===== config.mk =====
export PLATFORM = ihp-sg13g2
export DESIGN_NAME = awgn
export DESIGN_NICKNAME = d
export VERILOG_FILES = /design/src/rtl/awgn.sv
export SDC_FILE = /design/constraint.sdc
export NUM_CORES = 1
export LEC_CHECK = 0
export BUFFER_PORTS_ARGS = -buffer_cell sg13g2_buf_2
export CAP_MARGIN = 20
export CORE_MARGIN = 20
export CORE_UTILIZATION = 50
export CTS_CLUSTER_DIAMETER = 150
export DETAILED_ROUTE_END_ITERATION = 6
export GPL_TIMING_DRIVEN = 0
export PLACE_DENSITY = 0.66
export SYNTH_ARGS = -nofsm -noshare
export SYNTH_HDL_FRONTEND = slang
export SYNTH_SLANG_ARGS = --single-unit

===== constraint.sdc =====
create_clock -name clk -period 3.5 [get_ports clk]
set_clock_uncertainty 0.2 [all_clocks]
set_input_delay 0.35 -clock clk [delete_from_list [all_inputs] [get_ports clk]]
set_output_delay 0.35 -clock clk [all_outputs]
set_load 0.05 [all_outputs]

===== src/rtl/awgn.sv =====
// AWGN channel model: two 32-bit LFSRs produce sum-of-nibbles noise that is added
// to the real sample (saturated) and emitted alone on the imaginary output.
module awgn #(
    parameter logic [31:0] SEED_RE     = 32'hACE1_2468,
    parameter logic [31:0] SEED_IM     = 32'h1357_BDF9,
    parameter int          NOISE_SHIFT = 1
) (
    input  logic              clk,
    input  logic              reset,
    input  logic              enable,
    input  logic signed [7:0] data_in,
    input  logic              bypass,
    output logic              busy,
    output logic signed [7:0] Y_out_real,
    output logic signed [7:0] Y_out_imag,
    output logic              sum_real_n_truncation
);

    localparam int STEPS = 16;

    logic [31:0]       lfsr_re_reg;
    logic [31:0]       lfsr_im_reg;
    logic [31:0]       chain_re [0:STEPS];
    logic [31:0]       chain_im [0:STEPS];

    logic signed [6:0] noise_re_next;
    logic signed [6:0] noise_im_next;

    logic signed [7:0] data_s1_reg;
    logic signed [6:0] n_re_s1_reg;
    logic signed [6:0] n_im_s1_reg;

    logic signed [8:0] sum_re_next;
    logic signed [7:0] y_re_next;
    logic signed [7:0] y_im_next;
    logic              trunc_next;

    logic signed [7:0] y_re_reg;
    logic signed [7:0] y_im_reg;
    logic              trunc_reg;

    logic [2:0]        warm_cnt_reg;
    logic              busy_reg;
    logic              out_valid;

    // Sum of four nibbles is roughly Gaussian around 30; centre it, then scale.
    function automatic logic signed [6:0] nibble_noise(input logic [31:0] s);
        logic [5:0]        u;
        logic signed [6:0] raw;
        u   = {2'b00, s[3:0]} + {2'b00, s[11:8]} + {2'b00, s[19:16]} + {2'b00, s[27:24]};
        raw = $signed({1'b0, u}) - 7'sd30;
        return raw >>> NOISE_SHIFT;
    endfunction

    assign chain_re[0] = lfsr_re_reg;
    assign chain_im[0] = lfsr_im_reg;

    // Sixteen Fibonacci steps per enabled cycle, fully unrolled.
    generate
        for (genvar gi = 0; gi < STEPS; gi++) begin : g_step
            assign chain_re[gi+1] = {chain_re[gi][30:0],
                                     chain_re[gi][31] ^ chain_re[gi][21] ^ chain_re[gi][1] ^ chain_re[gi][0]};
            assign chain_im[gi+1] = {chain_im[gi][30:0],
                                     chain_im[gi][31] ^ chain_im[gi][21] ^ chain_im[gi][1] ^ chain_im[gi][0]};
        end
    endgenerate

    assign noise_re_next = bypass ? 7'sd0 : nibble_noise(chain_re[STEPS]);
    assign noise_im_next = bypass ? 7'sd0 : nibble_noise(chain_im[STEPS]);

    always_comb begin
        sum_re_next = {data_s1_reg[7], data_s1_reg} + {{2{n_re_s1_reg[6]}}, n_re_s1_reg};
        trunc_next  = sum_re_next[8] ^ sum_re_next[7];
        if (trunc_next) begin
            y_re_next = sum_re_next[8] ? 8'sh80 : 8'sh7F;
        end else begin
            y_re_next = sum_re_next[7:0];
        end
        // Noise never exceeds 7 bits, so sign extension is already the clamp.
        y_im_next = {n_im_s1_reg[6], n_im_s1_reg};
    end

    // The fourth enabled edge both clears busy and loads the first real output.
    assign out_valid = !busy_reg || (warm_cnt_reg == 3'd3);

    always_ff @(posedge clk or posedge reset) begin
        if (reset) begin
            lfsr_re_reg  <= SEED_RE;
            lfsr_im_reg  <= SEED_IM;
            data_s1_reg  <= '0;
            n_re_s1_reg  <= '0;
            n_im_s1_reg  <= '0;
            y_re_reg     <= '0;
            y_im_reg     <= '0;
            trunc_reg    <= 1'b0;
            warm_cnt_reg <= 3'd0;
            busy_reg     <= 1'b1;
        end else if (enable) begin
            lfsr_re_reg <= chain_re[STEPS];
            lfsr_im_reg <= chain_im[STEPS];
            data_s1_reg <= data_in;
            n_re_s1_reg <= noise_re_next;
            n_im_s1_reg <= noise_im_next;
            if (busy_reg) begin
                warm_cnt_reg <= warm_cnt_reg + 3'd1;
                if (warm_cnt_reg == 3'd3) begin
                    busy_reg <= 1'b0;
                end
            end
            if (out_valid) begin
                y_re_reg  <= y_re_next;
                y_im_reg  <= y_im_next;
                trunc_reg <= trunc_next;
            end
        end
    end

    assign busy                  = busy_reg;
    assign Y_out_real            = y_re_reg;
    assign Y_out_imag            = y_im_reg;
    assign sum_real_n_truncation = trunc_reg;

endmodule


==> metrics list, run 1 <==
- Endpoint arrival time on the critical path: 3.04 ns
- Derived from the worst setup path, the maximum achievable clock frequency is 326.9 MHz.
- Global routing used 7.468% of the available tracks.
* Crit end category: flop
- Mapped cell area: 10690 um2
* Max-fanout violation count: 1
* Post-CTS sizing: 0
* Final critical delay including setup and external delays: 3.060 ns
* Status: finished, violations left
- The portion of synthesized area spent on multiplexers is 8.013%.
- For this run, the post-layout net count is 715.
* Post-synthesis area per instance: 17.24 um2
- Area added between synthesis and finish: 12.46%
- Mapped Cells: 620
- Grt ovf: 0
* Residual antenna-violating net count after detailed routing: 0
- In this run the critical register-to-register path is launched from lfsr_im_reg[1]$_DFFE_PP0P_.
- The die covers 34670 um2.
- Final number of max-transition violations: 0
- At the end of routability-driven placement, the weighted congestion stood at 0.4577.
- After detailed routing, the total wire length is 18.42 mm.
- For the pin with the worst max-slew slack, the measured transition is 0.3048 ns.
* Routed WL per cell: 25.83 um
- Vias in the first global route: 4582
* Effective utilization at floorplan: 52.37%
* Sum of negative setup slack: 0 ns
- The die is 186.2 um tall.
- Of the cells placed in the final design, the portion with a size suffix greater than 1 is 7.013%.
- In this run the core area contains 37 standard-cell rows.
- The final reports fail on fanout limit.
- Clock slew seen by the registers of the worst setup and hold paths: 0.03 ns
- Along the worst path, the maximum fanout reaches 8.
* Type of the setup path with the least slack: flop to flop
- The H-tree generated during clock tree synthesis spans 4 levels.
* Pin count of the biggest net entering global routing: 17
- CTS Root Buffer Type: buf_8
- The startpoint identified for the worst hold timing path is data_in[7].
- Routed via count divided by cell count: 6.156
- Detailed routing inserted a total of 4389 vias.
- Yosys reg bits: 100
- During tapcell insertion the tool placed 0 well taps.
- Counting along the longest clock path gives a buffer depth of 2.
* Compound-cell area share of the yosys netlist: 10.78%
* Count of distinct cell types in the synthesized netlist: 26
- Hold buffer count at CTS: 0
- Pre-Repair DR Iteration Count: 4
- The floorplan step defined a core boundary enclosing 20410 um2.
- During I/O placement, the number of pins put on the boundary was 30.
* Max_cap viols: 0
- The number of antenna violations at the first check in global routing came to 0.
- Counting the fill cells in the layout gives 1054.
* YS warnings: 1
* Required time reported for the critical path endpoint: 3.48 ns
- Total of buffers placed on input and output ports: 29
* Total inserted antenna cells: 0
- The wire-length estimate of the detail-placed layout is 14.51 mm.
* Horizontal die dimension: 186.2 um
- Number of setup buffers added after CTS: 0
- Counting every sink on the clock net gives 100.
* Kind of start point of the critical path: flop
* Dominant combinational cell family by area after synthesis: XOR/XNOR gates
* Total nets after synthesis: 632
- Wire length of the first global-routing pass: 29.48 mm
* Period Utilization, post-route: 87.41%
* Total clock buffers created by CTS: 17
* Number of hold-slack violations in the final timing report: 0
- Sequential cells were found to cover 45.83% of the synthesized design area.
* DRC marker count from the first detailed-route iteration: 160
- Highest-count cells in the layout ignoring fill and taps: 114 x xnor2_1, 100 x dfrbpq_1, 67 x buf_1
* Crit path launch: lfsr_im_reg[1]$_DFFE_PP0P_
- TritonCTS built the clock tree.
- Relative slew margins: 87.84%
* Clock insertion delay at the later pin of the skew report: 0.30 ns
- Remaining design rule violation count: 0
- Worst min-delay path category: primary input to flop
- Commonest non-fill, non-tap cell in the layout: xnor2_1
- Setup violations remaining at the end of the flow were counted as 0.
- Simple-gate portion of the synthesized area: 11.36%
- Setup repair after global routing left no endpoint under its margin.
- Xor and xnor fraction of the mapped netlist area: 20.37%
## synth_stat cells
| library cell | n | area share [%] |
|---|---|---|
| nor3_1 | 12 | 1.0 |
| nor2_1 | 45 | 3.1 |
| buf_1 | 32 | 2.2 |
| nor2b_1 | 6 | 0.51 |
| nand2_1 | 47 | 3.2 |
| xnor2_1 | 114 | 15 |
| a221oi_1 | 4 | 0.54 |
| buf_2 | 1 | 0.085 |
| mux2_2 | 2 | 0.37 |
| o21ai_1 | 41 | 3.5 |
| mux2_1 | 45 | 7.6 |
| a22oi_1 | 10 | 1.0 |
| and2_1 | 8 | 0.68 |
| buf_8 | 1 | 0.22 |
| xor2_1 | 36 | 4.9 |
| a21oi_1 | 48 | 4.1 |
| and4_1 | 1 | 0.14 |
| inv_1 | 23 | 1.2 |
| or2_1 | 9 | 0.76 |
| nand3_1 | 6 | 0.51 |
| nand3b_1 | 3 | 0.36 |
| nor4_1 | 1 | 0.10 |
| dfrbpq_1 | 100 | 46 |
| a21o_1 | 14 | 1.7 |
| nand2b_1 | 8 | 0.68 |
| or3_1 | 3 | 0.36 |
## critical path, stage by stage (launching register included)
cell      delay, ns
dfrbpq_1       0.17
buf_1          0.08
buf_1          0.19
xnor2_1        0.17
xnor2_1        0.20
xnor2_1        0.13
buf_1          0.11
buf_1          0.22
xor2_1         0.23
xnor2_1        0.18
xnor2_1        0.26
a21oi_1        0.17
o21ai_1        0.12
a21oi_1        0.14
a21oi_1        0.12
mux2_1         0.17
a21o_1         0.10
## per-stage QoR
step	util, %	setup WS [ns]	hold slack, ns	instances	instance area (um2)
5_1_grt	58.90	0.1036	0.02046	713	12020
4_1_cts	58.90	0.4148	0.02037	713	12020
3_3_place_gp	53.66	0.3379	0.05936	649	10950
6_report	58.90	0.4405	0.03889	713	12020
2_1_floorplan	-	0.9894	0.05012	620	10690
3_5_place_dp	54.91	0.4407	0.06813	684	11210
## final cells by class
cell class	count	area [um2]	area share [%]
Multi-Input combinational cell	463	5400	44.92
Sequential cell	100	4899	40.75
Clock buffer	17	749.3	6.234
Timing Repair Buffer	64	517.1	4.302
Buffer	34	264.9	2.204
Inverter	23	125.2	1.042
Clock inverter	12	65.32	0.5434
## routing by layer
metal	part of all wire (%)	routed length [um]	up-vias	GRT usage, %
Metal5	0	0	-	0
Metal4	2.5	467	0	0.1959
Metal3	46	8474	60	12.30
Metal2	51	9473	2009	18.01
Metal1	-	-	2320	-
## cell families (layout without fill, tap and decap cells)
logic type / Yosys count / count (layout)
buf+inv: 57 / 150
simple gates: 149 / 149
compound gates: 117 / 117
flops: 100 / 100
mux: 47 / 47
xor+xnor: 150 / 150
## path summary, 6_finish.rpt
check,endpoint,slack (ns),cells after the start
max,n_im_s1_reg[3]$_DFFE_PP0P_,0.44,16
min,data_s1_reg[7]$_DFFE_PP0P_,0.04,3
max reg2reg,n_im_s1_reg[3]$_DFFE_PP0P_,0.44,16
min reg2reg,lfsr_im_reg[21]$_DFFE_PP0P_,0.08,1
max in group asynchronous,lfsr_re_reg[5]$_DFFE_PP1P_,2.16,6
min in group asynchronous,lfsr_im_reg[15]$_DFFE_PP1P_,0.36,4
Power of run 1 is left out: the tool's default activity adds up to more than one toggle a clock period on the data nets, which glitch-free logic cannot reach.
==> inputs of run 2 (changes only) <==
Settings changed: HOLD_SLACK_MARGIN from default to 0.15.
==> metrics list, run 2 (synthesized netlist as in run 1, its figures left out) <==
* Status: finished, violations left
- Violations in the final reports: fanout limit
* Slowest Stage Delay on Critical Path: 0.36 ns
- For this block, wires on Metal2 add up to 10.60 mm.
- The tightest min-delay check is of the flop to flop type.
* Clock Sinks: 100
- The worst path uses 91.37% of the clock period.
- Relative slew margins: 87.89%
- For this floorplan the total number of well-tap instances is 0.
* Crit path launch: lfsr_im_reg[1]$_DFFE_PP0P_
- The most critical setup path has its endpoint at n_im_s1_reg[2]$_DFFE_PP0P_.
* Final number of max-transition violations: 0
* Reg2Reg Launch Point: lfsr_im_reg[1]$_DFFE_PP0P_
- Remaining design rule violation count: 0
- In this run the deepest clock path goes through 2 buffers.
- Dividing the detail-routed wire length by the instance count gives 25.30 um.
- Commonest non-fill, non-tap cell in the layout: xnor2_1
- At the end of the flow, the number of nets in the layout was 791.
- Final critical delay including setup and external delays: 3.198 ns
- Entering global routing, the biggest net connects 17 pins.
- DRC marker count from the first detailed-route iteration: 174
- Worst reg-to-reg setup slack: 0.30 ns
- Clock-pin slew was measured on the worst setup and hold paths at 0.03 ns.
- Cell-by-cell trace of the critical path: buf_1 > buf_1 > xnor2_1 > xnor2_1 > xnor2_1 > buf_1 > buf_2 > xor2_1 > xnor2_1 > xnor2_1 > buf_2 > a21oi_1 > o21ai_1 > a21oi_1 > xnor2_1 > nor3_1 > a21o_1 > dlygate4sd3_1
* Max_cap viols: 0
- Highest-count cells in the layout ignoring fill and taps: 114 x xnor2_1, 100 x dfrbpq_1, 74 x dlygate4sd3_1
* Full die area: 34670 um2
- Total Routed Length: 19.96 mm
- Of the cells placed in the final design, the portion with a size suffix greater than 1 is 6.591%.
- Total number of vias: 4730
- Grouping stages by cell kind, the critical path spends the most delay in XOR/XNOR gates.
- The HPWL after detailed placement is 14.51 mm.
- Setup repair after global routing left no endpoint under its margin.
* Std-Cell Rows: 37
- The critical path runs through a total of 18 cells.
- Critical-path top delay cell: dlygate4sd3_1
- At the end of the flow the core is filled with cells to 64.91%.
- Counting cells, the worst reg-to-reg path comes to 18.
- The die is 186.2 um wide.
* Critical Path Most Common Cell: xnor2_1
- The count of buffers added on input and output ports is 29.
* Highest signal layer in the routed design: Metal4
- Total core area: 20410 um2
* Maximum clock frequency: 312.7 MHz
- TritonCTS built the clock tree.
* Boundary pin count: 30
* Kind of start point of the critical path: flop
* Pre-Repair DR Iteration Count: 4
- H-tree depth reported by CTS: 4
* Required time reported for the critical path endpoint: 3.48 ns
- CTS Root Buffer Type: buf_8
- Across every metal layer, demand over resource in global routing totals 8.067%.
- Endpoint arrival time on the critical path: 3.18 ns
* Wire length on Metal3: 8.865 mm
* Area added between synthesis and finish: 23.93%
* Type of the setup path with the least slack: flop to flop
- Once the floorplan was initialized, standard cells occupied 52.37% of the core.
- Summed over all failing endpoints, the final setup total negative slack is 0 ns.
- The first global-routing pass estimated 32.13 mm of wire.
- Number of hold-slack violations in the final timing report: 0
* Crit end category: flop
- Total clock buffers created by CTS: 17
- Max-fanout violation count: 1
- The number of antenna violations at the first check in global routing is 0.
* Grt ovf: 0
* Die Span Y: 186.2 um
- Setup-violating endpoint count in the final report: 0
- In this run the worst path has a maximum fanout of 8.
- Clock insertion delay at the later pin of the skew report: 0.30 ns
- Together, buffers and inverters on the worst path number 6.
- Routed via count divided by cell count: 5.995
- At the end of routability-driven placement, the weighted congestion stood at 0.4577.
- Residual antenna-violating net count after detailed routing: 0
- The multi-input combinational cells in the finished layout cover a total of 5400 um2.
- 0 antenna diodes ended up in the layout.
- The routed design uses 500 um of Metal4 wire.
* Reg-to-reg endpoint: n_im_s1_reg[2]$_DFFE_PP0P_
- Slew at the pin closest to its max-slew limit: 0.3037 ns
- The via count of the first global-routing pass is 4980.
* Filler cells: 962
- Register area: 4899 um2
[run 2: cell count changes in the layout (fill, tap and decap cells not counted)]
cell / previous run / this run
buf_2: 30 / 32
dlygate4sd3_1: 0 / 74
[run 2: worst min path at each step]
stage	startpoint	to	slack, ns	depth (start not counted)
2_1_floorplan	lfsr_im_reg[5]$_DFFE_PP1P_	lfsr_im_reg[21]$_DFFE_PP0P_	0.05	1
3_3_place_gp	lfsr_im_reg[5]$_DFFE_PP1P_	lfsr_im_reg[21]$_DFFE_PP0P_	0.06	1
3_5_place_dp	lfsr_im_reg[5]$_DFFE_PP1P_	lfsr_im_reg[21]$_DFFE_PP0P_	0.07	1
4_1_cts	lfsr_re_reg[19]$_DFFE_PP0P_	lfsr_re_reg[19]$_DFFE_PP0P_	0.15	2
5_1_grt	lfsr_re_reg[25]$_DFFE_PP0P_	lfsr_re_reg[25]$_DFFE_PP0P_	0.16	1
6_report	lfsr_re_reg[14]$_DFFE_PP0P_	lfsr_re_reg[30]$_DFFE_PP0P_	0.14	1
[run 2: what timing repair did]
action,in CTS,in global routing
setup endpoints to repair,0,1
gates resized for setup,0,1
setup buffers,0,2
endpoints found under the hold margin,70,0
hold buffers,74,0
[run 2: layer usage]
layer / vias to the layer above / global-route usage, %
Metal4: 0 / 0.2743
Metal1: 2471 / -
Metal5: - / 0
Metal2: 2194 / 19.91
Metal3: 65 / 12.89
[run 2: final cells by class]
type | count | share of cell area [%]
clock buffers | 17 | 5.657
inverters | 23 | 0.9451
clock inverters | 12 | 0.4931
plain buffers | 34 | 2.000
multi-input cells | 463 | 40.76
repair buffers | 140 | 13.16
flip-flops and latches | 100 | 36.98
[run 2: metrics by stage]
| step | hold WS, ns | setup WS (ns) | std cells | area, um2 |
|---|---|---|---|---|
| floorplan | 0.05012 | 0.9894 | 620 | 10690 |
| global route | 0.1620 | 0.04921 | 789 | 13250 |
| finish | 0.1440 | 0.3022 | 789 | 13250 |
| detailed placement | 0.06813 | 0.4407 | 684 | 11210 |
| CTS | 0.1508 | 0.1391 | 787 | 13230 |
| global placement | 0.05936 | 0.3379 | 649 | 10950 |
Power of run 2 is left out for the same reason.
